$ cat config.mk
export PLATFORM = ihp-sg13g2
export DESIGN_NAME = memory_cycle_flat
export DESIGN_NICKNAME = d
export VERILOG_FILES = /design/src/rtl/riscv_pkg.sv /design/src/rtl/memory_cycle_if.sv /design/src/rtl/load_store_align.sv /design/src/rtl/memory_cycle.sv /design/src/flat_wrapper.sv
export SDC_FILE = /design/constraint.sdc
export NUM_CORES = 1
export LEC_CHECK = 0
export ABC_CLOCK_PERIOD_IN_PS = 4000
export BUFFER_PORTS_ARGS = -buffer_cell sg13g2_buf_2
export CAP_MARGIN = 5
export CORE_UTILIZATION = 35
export DETAILED_ROUTE_END_ITERATION = 10
export PLACE_DENSITY_LB_ADDON = 0.3
export SLEW_MARGIN = 5
export SYNTH_ARGS = -nofsm -noshare
export SYNTH_HDL_FRONTEND = slang
export SYNTH_SLANG_ARGS = --single-unit
$ cat constraint.sdc
create_clock -name clk -period 4 [get_ports clk]
set_input_delay 1 -clock clk [delete_from_list [all_inputs] [get_ports clk]]
set_output_delay 1 -clock clk [all_outputs]
set_load 0.005 [all_outputs]
$ cat src/rtl/riscv_pkg.sv
// Shared encodings for the memory stage: funct3 load/store codes, write-back
// select, FSM states and the access-legality helper.
package riscv_pkg;

  localparam logic [2:0] F3_LB  = 3'b000;
  localparam logic [2:0] F3_LH  = 3'b001;
  localparam logic [2:0] F3_LW  = 3'b010;
  localparam logic [2:0] F3_LBU = 3'b100;
  localparam logic [2:0] F3_LHU = 3'b101;
  localparam logic [2:0] F3_SB  = 3'b000;
  localparam logic [2:0] F3_SH  = 3'b001;
  localparam logic [2:0] F3_SW  = 3'b010;

  localparam logic [1:0] MTR_ALU = 2'b00;
  localparam logic [1:0] MTR_MEM = 2'b01;
  localparam logic [1:0] MTR_PC4 = 2'b10;

  typedef enum logic {
    IDLE,
    WAIT
  } memState_e;

  // Exactly one of load/store, a defined funct3 for that direction, and natural alignment.
  function automatic logic legalAccess(input logic isLoad, input logic isStore,
                                       input logic [2:0] f3, input logic [1:0] addrLo);
    logic ok;
    ok = 1'b0;
    if (isLoad && !isStore) begin
      case (f3)
        F3_LB, F3_LBU: ok = 1'b1;
        F3_LH, F3_LHU: ok = ~addrLo[0];
        F3_LW:         ok = (addrLo == 2'b00);
        default:       ok = 1'b0;
      endcase
    end else if (isStore && !isLoad) begin
      case (f3)
        F3_SB:   ok = 1'b1;
        F3_SH:   ok = ~addrLo[0];
        F3_SW:   ok = (addrLo == 2'b00);
        default: ok = 1'b0;
      endcase
    end
    return ok;
  endfunction

endpackage

$ cat src/rtl/memory_cycle_if.sv
// Data-memory request/response bus between the MEM stage and the memory.
interface memory_cycle_if #(
  parameter int XLEN = 32
);
  logic            dmem_req;
  logic            dmem_we;
  logic [XLEN-1:0] dmem_addr;
  logic [XLEN-1:0] dmem_wdata;
  logic [3:0]      dmem_be;
  logic [XLEN-1:0] dmem_rdata;
  logic            dmem_ready;

  modport master (
    output dmem_req, dmem_we, dmem_addr, dmem_wdata, dmem_be,
    input  dmem_rdata, dmem_ready
  );

  modport slave (
    input  dmem_req, dmem_we, dmem_addr, dmem_wdata, dmem_be,
    output dmem_rdata, dmem_ready
  );
endinterface

$ cat src/rtl/load_store_align.sv
// Byte-lane steering: store byte enables and lane replication, load lane
// selection with sign/zero extension. Purely combinational.
module load_store_align
  import riscv_pkg::*;
#(
  parameter int XLEN = 32
) (
  input  logic [2:0]      funct3,
  input  logic            isStore,
  input  logic [1:0]      addrLo,
  input  logic [XLEN-1:0] storeData,
  input  logic [XLEN-1:0] loadWord,
  output logic [3:0]      byteEn,
  output logic [XLEN-1:0] storeLanes,
  output logic [XLEN-1:0] loadData
);

  logic [XLEN-1:0] laneWord;

  always_comb begin
    laneWord   = loadWord >> {addrLo, 3'b000};
    byteEn     = '1;
    storeLanes = storeData;
    loadData   = loadWord;
    // Store and load codes coincide for B/H/W, so one case covers both directions.
    case (funct3)
      F3_LB: begin
        storeLanes = {(XLEN/8){storeData[7:0]}};
        loadData   = {{(XLEN-8){laneWord[7]}}, laneWord[7:0]};
        if (isStore) byteEn = 4'b0001 << addrLo;
      end
      F3_LH: begin
        storeLanes = {(XLEN/16){storeData[15:0]}};
        loadData   = {{(XLEN-16){laneWord[15]}}, laneWord[15:0]};
        if (isStore) byteEn = 4'b0011 << addrLo;
      end
      F3_LBU: loadData = {{(XLEN-8){1'b0}}, laneWord[7:0]};
      F3_LHU: loadData = {{(XLEN-16){1'b0}}, laneWord[15:0]};
      default: begin
        storeLanes = storeData;
        loadData   = loadWord;
      end
    endcase
  end

endmodule

$ cat src/rtl/memory_cycle.sv
// MEM pipeline stage: issues data-memory accesses, waits for ready with a
// bounded timeout, and registers results into the MEM/WB stage.
module memory_cycle
  import riscv_pkg::*;
#(
  parameter int XLEN    = 32,
  parameter int TIMEOUT = 255
) (
  input  logic            clk,
  input  logic            rst,
  input  logic            RegWriteM,
  input  logic [1:0]      Mem_to_RegM,
  input  logic            MemReadM,
  input  logic            MemWriteM,
  input  logic [2:0]      funct3M,
  input  logic [4:0]      RD_M,
  input  logic [XLEN-1:0] ALUOutM,
  input  logic [XLEN-1:0] WriteDataM,
  input  logic [XLEN-1:0] PCPlus4M,
  memory_cycle_if.master  dmem,
  output logic            RegWriteW,
  output logic [1:0]      Mem_to_RegW,
  output logic [4:0]      RD_W,
  output logic [XLEN-1:0] ALUOutW,
  output logic [XLEN-1:0] ReadDataW,
  output logic [XLEN-1:0] PCPlus4W,
  output logic            StallM,
  output logic            ExcM,
  output logic            BusErrM
);

  localparam int CW = (TIMEOUT < 2) ? 1 : $clog2(TIMEOUT + 1);
  localparam logic [CW-1:0] CNT_MAX  = CW'(TIMEOUT);
  localparam logic [CW-1:0] CNT_LAST = CW'(TIMEOUT - 1);

  memState_e       state, stateNext;
  logic [CW-1:0]   waitCnt;
  logic            memOp, legalOp, excNow, timeout, bubble;
  logic [3:0]      byteEn;
  logic [XLEN-1:0] storeLanes, loadData;

  load_store_align #(.XLEN(XLEN)) align (
    .funct3    (funct3M),
    .isStore   (MemWriteM),
    .addrLo    (ALUOutM[1:0]),
    .storeData (WriteDataM),
    .loadWord  (dmem.dmem_rdata),
    .byteEn    (byteEn),
    .storeLanes(storeLanes),
    .loadData  (loadData)
  );

  // The issue cycle in IDLE counts as the first unanswered cycle, so WAIT gives
  // up while the counter reads TIMEOUT-1; it reaches TIMEOUT on that same edge.
  always_comb begin
    memOp     = MemReadM | MemWriteM;
    legalOp   = legalAccess(MemReadM, MemWriteM, funct3M, ALUOutM[1:0]);
    excNow    = memOp & ~legalOp;
    timeout   = (state == WAIT) && (waitCnt == CNT_LAST) && !dmem.dmem_ready;
    StallM    = legalOp & ~dmem.dmem_ready & ~timeout;
    bubble    = StallM | excNow | timeout;
    stateNext = state;
    case (state)
      IDLE:    if (legalOp && !dmem.dmem_ready) stateNext = WAIT;
      WAIT:    if (dmem.dmem_ready || timeout) stateNext = IDLE;
      default: stateNext = IDLE;
    endcase
  end

  assign dmem.dmem_req   = legalOp & ~timeout & ~rst;
  assign dmem.dmem_we    = MemWriteM;
  assign dmem.dmem_addr  = {ALUOutM[XLEN-1:2], 2'b00};
  assign dmem.dmem_wdata = storeLanes;
  assign dmem.dmem_be    = byteEn;

  always_ff @(posedge clk or posedge rst) begin
    if (rst) state <= IDLE;
    else     state <= stateNext;
  end

  always_ff @(posedge clk or posedge rst) begin
    if (rst) begin
      waitCnt <= '0;
    end else if (state == IDLE && stateNext == WAIT) begin
      waitCnt <= '0;
    end else if (state == WAIT && waitCnt != CNT_MAX) begin
      waitCnt <= waitCnt + 1'b1;
    end
  end

  always_ff @(posedge clk or posedge rst) begin
    if (rst) begin
      RegWriteW   <= 1'b0;
      Mem_to_RegW <= MTR_ALU;
      RD_W        <= '0;
      ALUOutW     <= '0;
      ReadDataW   <= '0;
      PCPlus4W    <= '0;
      ExcM        <= 1'b0;
      BusErrM     <= 1'b0;
    end else begin
      ExcM    <= excNow;
      BusErrM <= timeout;
      if (bubble) begin
        RegWriteW   <= 1'b0;
        Mem_to_RegW <= MTR_ALU;
        RD_W        <= '0;
        ALUOutW     <= '0;
        ReadDataW   <= '0;
        PCPlus4W    <= '0;
      end else begin
        RegWriteW   <= RegWriteM;
        Mem_to_RegW <= Mem_to_RegM;
        RD_W        <= RD_M;
        ALUOutW     <= ALUOutM;
        ReadDataW   <= (legalOp && MemReadM) ? loadData : '0;
        PCPlus4W    <= PCPlus4M;
      end
    end
  end

endmodule

$ cat src/flat_wrapper.sv
// flat-port wrapper written by rule: the top's interface ports become plain ports
module memory_cycle_flat import riscv_pkg::*;
#(
  parameter int XLEN    = 32,
  parameter int TIMEOUT = 255
)
  (clk, rst, RegWriteM, Mem_to_RegM, MemReadM, MemWriteM, funct3M, RD_M, ALUOutM, WriteDataM, PCPlus4M, RegWriteW, Mem_to_RegW, RD_W, ALUOutW, ReadDataW, PCPlus4W, StallM, ExcM, BusErrM, dmem_dmem_req, dmem_dmem_we, dmem_dmem_addr, dmem_dmem_wdata, dmem_dmem_be, dmem_dmem_rdata, dmem_dmem_ready);
  memory_cycle_if #(.XLEN(XLEN)) dmem_i ();
  input  logic clk;
  input  logic rst;
  input  logic RegWriteM;
  input  logic [1:0] Mem_to_RegM;
  input  logic MemReadM;
  input  logic MemWriteM;
  input  logic [2:0] funct3M;
  input  logic [4:0] RD_M;
  input  logic [XLEN-1:0] ALUOutM;
  input  logic [XLEN-1:0] WriteDataM;
  input  logic [XLEN-1:0] PCPlus4M;
  output logic RegWriteW;
  output logic [1:0] Mem_to_RegW;
  output logic [4:0] RD_W;
  output logic [XLEN-1:0] ALUOutW;
  output logic [XLEN-1:0] ReadDataW;
  output logic [XLEN-1:0] PCPlus4W;
  output logic StallM;
  output logic ExcM;
  output logic BusErrM;
  output wire logic [$bits(dmem_i.dmem_req)-1:0] dmem_dmem_req;
  output wire logic [$bits(dmem_i.dmem_we)-1:0] dmem_dmem_we;
  output wire logic [$bits(dmem_i.dmem_addr)-1:0] dmem_dmem_addr;
  output wire logic [$bits(dmem_i.dmem_wdata)-1:0] dmem_dmem_wdata;
  output wire logic [$bits(dmem_i.dmem_be)-1:0] dmem_dmem_be;
  input wire logic [$bits(dmem_i.dmem_rdata)-1:0] dmem_dmem_rdata;
  input wire logic [$bits(dmem_i.dmem_ready)-1:0] dmem_dmem_ready;
  assign dmem_dmem_req = dmem_i.dmem_req;
  assign dmem_dmem_we = dmem_i.dmem_we;
  assign dmem_dmem_addr = dmem_i.dmem_addr;
  assign dmem_dmem_wdata = dmem_i.dmem_wdata;
  assign dmem_dmem_be = dmem_i.dmem_be;
  assign dmem_i.dmem_rdata = dmem_dmem_rdata;
  assign dmem_i.dmem_ready = dmem_dmem_ready;
  memory_cycle #(.XLEN(XLEN), .TIMEOUT(TIMEOUT)) u_core (.clk(clk), .rst(rst), .RegWriteM(RegWriteM), .Mem_to_RegM(Mem_to_RegM), .MemReadM(MemReadM), .MemWriteM(MemWriteM), .funct3M(funct3M), .RD_M(RD_M), .ALUOutM(ALUOutM), .WriteDataM(WriteDataM), .PCPlus4M(PCPlus4M), .dmem(dmem_i), .RegWriteW(RegWriteW), .Mem_to_RegW(Mem_to_RegW), .RD_W(RD_W), .ALUOutW(ALUOutW), .ReadDataW(ReadDataW), .PCPlus4W(PCPlus4W), .StallM(StallM), .ExcM(ExcM), .BusErrM(BusErrM));
endmodule
==> results of run 1 <==
==> metrics by stage <==
step           instances  setup slack (ps)
2_1_floorplan        591             820.1
3_3_place_gp         892              1061
3_5_place_dp         892              1028
4_1_cts              954              1025
5_1_grt              954             936.8
6_report             954              1010
==> final cells by class <==
class | instances | area, sq um
Fill cell | 1588 | 13760
Sequential cell | 115 | 5634
Timing Repair Buffer | 387 | 3406
Multi-Input combinational cell | 301 | 3079
Clock buffer | 49 | 1504
Inverter | 87 | 473.6
Clock inverter | 13 | 70.76
Tie cell | 2 | 14.52
==> worst max-delay path, cell delays in order <==
cell and delay [ps]:
buf_2 90, or2_1 190, nor2_1 130, buf_1 260, mux2_1 230, buf_2 90
==> layout by cell type (no fill, tap or decap), types with 6 or more instances in the layout <==
cell and instances:
nor2_1 13, o21ai_1 50, buf_1 66, inv_1 100, buf_8 34, nand3_1 6
nor3_1 79, buf_2 320, a21oi_1 24, dfrbpq_1 115, nor2b_1 10, and2_1 11
nand3b_1 9, nand2_1 29, a22oi_1 14, mux2_1 28, buf_16 16
==> cell families after synthesis <==
logic type             after synthesis
flip-flops                         115
AO/OA/AOI/OAI                       95
multiplexers                        28
AND/OR/NAND/NOR                    176
XOR/XNOR                             2
other                                1
buffers and inverters              173
==> registers in the layout (all words and copies together) (netlist names) <==
| name | flops |
|---|---|
| u_core.ALUOutW | 32 |
| u_core.PCPlus4W | 32 |
| u_core.ReadDataW | 32 |
| u_core.waitCnt | 8 |
| u_core.RD_W | 5 |
| u_core.Mem_to_RegW | 2 |
| u_core.BusErrM | 1 |
| u_core.ExcM | 1 |
| u_core.RegWriteW | 1 |
| u_core.state | 1 |
==> report_power, final <==
group	total, mW	internal [mW]	switching, mW
Sequential	1.67	1.65	0.0230
Combinational	0.285	0.143	0.142
Clock	1.65	1.19	0.456
Total	3.61	2.98	0.621
==> metal layers <==
metal,share of wire,wire (um),vias up,global-route usage
Metal1,-,-,2698,-
Metal2,0.48,13060,2254,0.1969
Metal3,0.50,13580,77,0.1525
Metal4,0.016,427,0,0
Metal5,0,0,-,0
==> path summary, 6_finish.rpt <==
kind / startpoint / to / slack [ps]
worst min register to register: u_core.waitCnt[7] / u_core.waitCnt[7] / 330
worst max register to register: u_core.waitCnt[3] / u_core.ALUOutW[4] / 1940
worst max-delay path: funct3M[2] / dmem_dmem_wdata[15] / 1010
max in group asynchronous: rst / u_core.ALUOutW[15] / 2230
worst min-delay path: u_core.waitCnt[7] / u_core.waitCnt[7] / 330
min in group asynchronous: rst / u_core.waitCnt[1] / 1000
==> impl_metrics.yaml, run 1 <==
setup_path:
  critPathLaunchType: "primary input"
  cp-end-kind: "primary output"
  cp_max_fo: 8
  worstRegToRegCells: 9
  arrival_ps: 1990
  worst-endpoint-required_ps: 3000
  path_class: "in -> out"
clock_network:
  cts_sinks: 115
  root_buffer: "buf_8"
  cts_htree_levels: 5
  clk_path_buf_depth: 3
  ctsResizeCount: 0
  numCtsBuffers: 49
  cts_setup_buffers: 0
  cts_hold_buf: 0
  clk_pin_slew_worst_paths_ps: 20
  insertion_delay_ps: 380
  cts_tree: "built"
grt:
  grt_pass1_wl_mm: 39.69
  grt_max_degree: 17
  grt_antenna_before_repair: 0
  gr-usage-all-layers: 0.08634
  grt_overflow_total: 0
  grt_pass1_vias: 5421
sta:
  rsz0062_at_grt: "false"
  max_freq_mhz: 334.4
  fin_setup_tns_ps: 0
  final.period_utilization: 0.7475
  slew_headroom: 0.7595
  finalMaxSlewViolations: 0
  whs_ps: 334.5
  fin_skew_ps: 23.77
  worst_pin_slew_ps: 603.1
  fin_crit_ps: 2990
  setup_viol: 0
  hold_violations: 0
  fanout_violations: 1
status:
  run_status: "finished with violations"
  failed_checks: "max-fanout violations"
floorplan:
  die_h_um: 203.5
  dieArea_sq_um: 41410
  initial_core_util: 0.3556
  ios: 321
  tapCellCount: 0
  core_sq_um: 27940
  die_x_um: 203.5
  fp-row-count: 44
placed_design:
  dp_hpwl_mm: 22.19
  place_area_sq_um: 12610
  io_buffer_count: 318
  place_congestion: 0.6273
synthesis:
  yosysMostFrequentCell: "dfrbpq_1"
  synth_area_leaders: "dfrbpq_1 57%, nor3_1 7.2%, mux2_1 5.1%, inv_1 4.8%, o21ai_1 4.6%"
  ys_warn_count: 1
  synth_cells: 590
  yosysTopAreaCell: "dfrbpq_1"
  yosys.cell_types.count: 32
  netlist.area_leader.share: 0.5669
  synthFlopType: "dfrbpq_1"
  synth_xor_area_frac: 0.002921
  synth_mux_area_frac: 0.05113
  syn_area_per_cell_sq_um: 16.84
  ys_seq_area_frac: 0.5669
  synthesis.area_sq_um: 9937
  ys_seq_elements: 115
  synth_comb_area_leader: "simple AND/OR/NAND/NOR gates"
  synth_compound_area_frac: 0.09216
  yosys.area_share.simple: 0.1636
  synth_common_cells: "115 x dfrbpq_1, 87 x inv_1, 79 x nor3_1"
layout:
  fin_nets: 1087
  drive_gt1_frac: 0.3910
  final_util: 0.5075
  areaGrowthSynthToFinish_pct: 42.71
  final_area_sq_um: 14180
  antenna_cells: 0
detailed_routing:
  vias: 5029
  wire_per_inst_um: 28.37
  drcViolationCount: 0
  wl_mm: 27.06
  drtPass1Iterations: 4
  vias_per_cell: 5.271
  ant_nets: 0
  drt-initial-drc-count: 319
hold_path:
  whs_path_depth: 2
  min-delay-path-class: "reg -> reg"
pwr:
  leakage_nw: 968.9
  totalPowerFinal_mw: 3.606
  powerDensity_nw_per_um2: 254.3
  ir_drop_mv: 2.966
flow_run:
  cap_violations: 0
No activity file was read; power rests on OpenSTA's default activity.
==> run 2, diff against run 1 <==
--- a/config.mk
+++ b/config.mk
@@ -5,7 +5,7 @@
 export SDC_FILE = /design/constraint.sdc
 export NUM_CORES = 1
 export LEC_CHECK = 0
-export ABC_CLOCK_PERIOD_IN_PS = 4000
+export ABC_CLOCK_PERIOD_IN_PS = 2800
 export BUFFER_PORTS_ARGS = -buffer_cell sg13g2_buf_2
 export CAP_MARGIN = 5
 export CORE_UTILIZATION = 35
==> constraint.sdc (replaced) <==
create_clock -name clk -period 2.8 [get_ports clk]
set_input_delay 0.7 -clock clk [delete_from_list [all_inputs] [get_ports clk]]
set_output_delay 0.7 -clock clk [all_outputs]
set_load 0.005 [all_outputs]
==> impl_metrics.yaml, run 2 (synthesis gave the netlist of run 1 again) <==
status:
  run_status: "finished with violations"
  failed_checks: "max-fanout violations"
clock_network:
  cts_htree_levels: 5
  clk_path_buf_depth: 3
  cts_setup_buffers: 0
  cts_hold_buf: 0
  insertion_delay_ps: 370
  numCtsBuffers: 49
  root_buffer: "buf_8"
  ctsResizeCount: 0
  clk_pin_slew_worst_paths_ps: 20
  cts_sinks: 115
  cts_tree: "built"
sta:
  rsz0062_at_grt: "false"
  worst_pin_slew_ps: 459.0
  fin_crit_ps: 2362
  whs_ps: 342.4
  hold_violations: 0
  setup_viol: 0
  finalMaxSlewViolations: 0
  fin_skew_ps: 5.841
  fanout_violations: 1
  final.period_utilization: 0.8434
  fin_setup_tns_ps: 0
  slew_headroom: 0.8170
  max_freq_mhz: 423.4
pwr:
  ir_drop_mv: 3.559
  leakage_nw: 966.7
  pwr-share-comb: 0.079
  p_seq_frac: 0.463
  swShare: 0.1742
  p_sw_uw: 899.7
  intPower_mw: 4.263
  pwr-share-clk: 0.458
  powerDensity_nw_per_um2: 363.2
  totalPowerFinal_mw: 5.164
layout:
  fin_nets: 1092
  final_util: 0.5088
  drive_gt1_frac: 0.3889
  most-common-layout-cells: "319 x buf_2, 115 x dfrbpq_1, 99 x inv_1, 79 x nor3_1, 72 x buf_1"
  areaGrowthSynthToFinish_pct: 43.07
  antenna_cells: 0
  top_regs: "u_core.ALUOutW (32), u_core.PCPlus4W (32), u_core.ReadDataW (32)"
  final_common_cell: "buf_2"
grt:
  grt_antenna_before_repair: 0
  grt_pass1_vias: 5422
  grt_max_degree: 17
  gr-usage-all-layers: 0.08683
  grt_overflow_total: 0
  grt_pass1_wl_mm: 39.99
floorplan:
  dieArea_sq_um: 41410
  tapCellCount: 0
  initial_core_util: 0.3556
  fp-row-count: 44
  die_h_um: 203.5
  ios: 321
  core_sq_um: 27940
  die_x_um: 203.5
detailed_routing:
  drcViolationCount: 0
  ant_nets: 0
  wire_per_inst_um: 28.58
  vias_per_cell: 5.338
  drtPass1Iterations: 4
  vias: 5119
  wl_mm: 27.41
  drt-initial-drc-count: 304
setup_path:
  cp-end-kind: "primary output"
  cp-startpoint: "funct3M[2]"
  cp_max_fo: 8
  arrival_ps: 1660
  critPathLaunchType: "primary input"
  worst-endpoint-required_ps: 2100
  path_class: "in -> out"
  reg2reg_from: "u_core.waitCnt[3]"
flow_run:
  cap_violations: 0
placed_design:
  place_congestion: 0.6080
  io_buffer_count: 318
  dp_hpwl_mm: 22.19
hold_path:
  min-delay-path-class: "reg -> reg"
  worstHoldStart: "u_core.waitCnt[7]"
run 2: cell types whose count changed in the layout (fill, tap and decap cells not counted):
cell,previous run,this run
buf_2,320,319
inv_1,100,99
inv_2,0,1
buf_1,66,72
run 2: power groups by stage:
| stage | clock (mW) | sequential, mW | combinational [mW] |
|---|---|---|---|
| after CTS | 2.39 | 2.39 | 0.410 |
| after global placement | 0 | 2.40 | 0.406 |
| after detailed placement | 0 | 2.41 | 0.407 |
| after global routing | 2.48 | 2.40 | 0.448 |
| after floorplan | 0 | 2.40 | 0.188 |
| final | 2.37 | 2.39 | 0.407 |
run 2: cell type report:
cell class / instances / area (sq um)
inverter: 87 / 475.4
timing repair buffer: 392 / 3440
clock inverter: 13 / 70.76
multi-input combinational: 301 / 3079
tie: 2 / 14.52
clock buffer: 49 / 1504
sequential: 115 / 5634
fill: 1600 / 13720
run 2: worst paths after layout:
kind,end,slack (ps),depth (start not counted)
hold reg to reg,u_core.waitCnt[7],340,2
setup reg to reg,u_core.ALUOutW[14],920,8
min in group asynchronous,u_core.ALUOutW[0],590,2
hold / removal,u_core.waitCnt[7],340,2
setup / recovery,dmem_dmem_wdata[20],440,6
max in group asynchronous,u_core.PCPlus4W[8],1510,5
run 2: routing by layer:
metal | up-vias | GRT usage | wire length, um
Metal2 | 2345 | 0.1968 | 13360
Metal1 | 2709 | - | -
Metal5 | - | 0 | 0
Metal3 | 65 | 0.1543 | 13720
Metal4 | 0 | 0 | 336
run 2: metrics by stage:
stage	worst slack [ps]	cell area [sq um]	instances
after floorplan	729.1	9947	591
after CTS	439.2	14220	959
final	438.4	14220	959
after detailed placement	368.4	12640	897
after global routing	369.1	14220	959
after global placement	482.0	12640	896
run 2: critical path, cell delays in order:
cell	delay, ps
buf_2	80
or2_1	190
buf_1	200
buf_1	210
mux2_1	200
buf_2	80
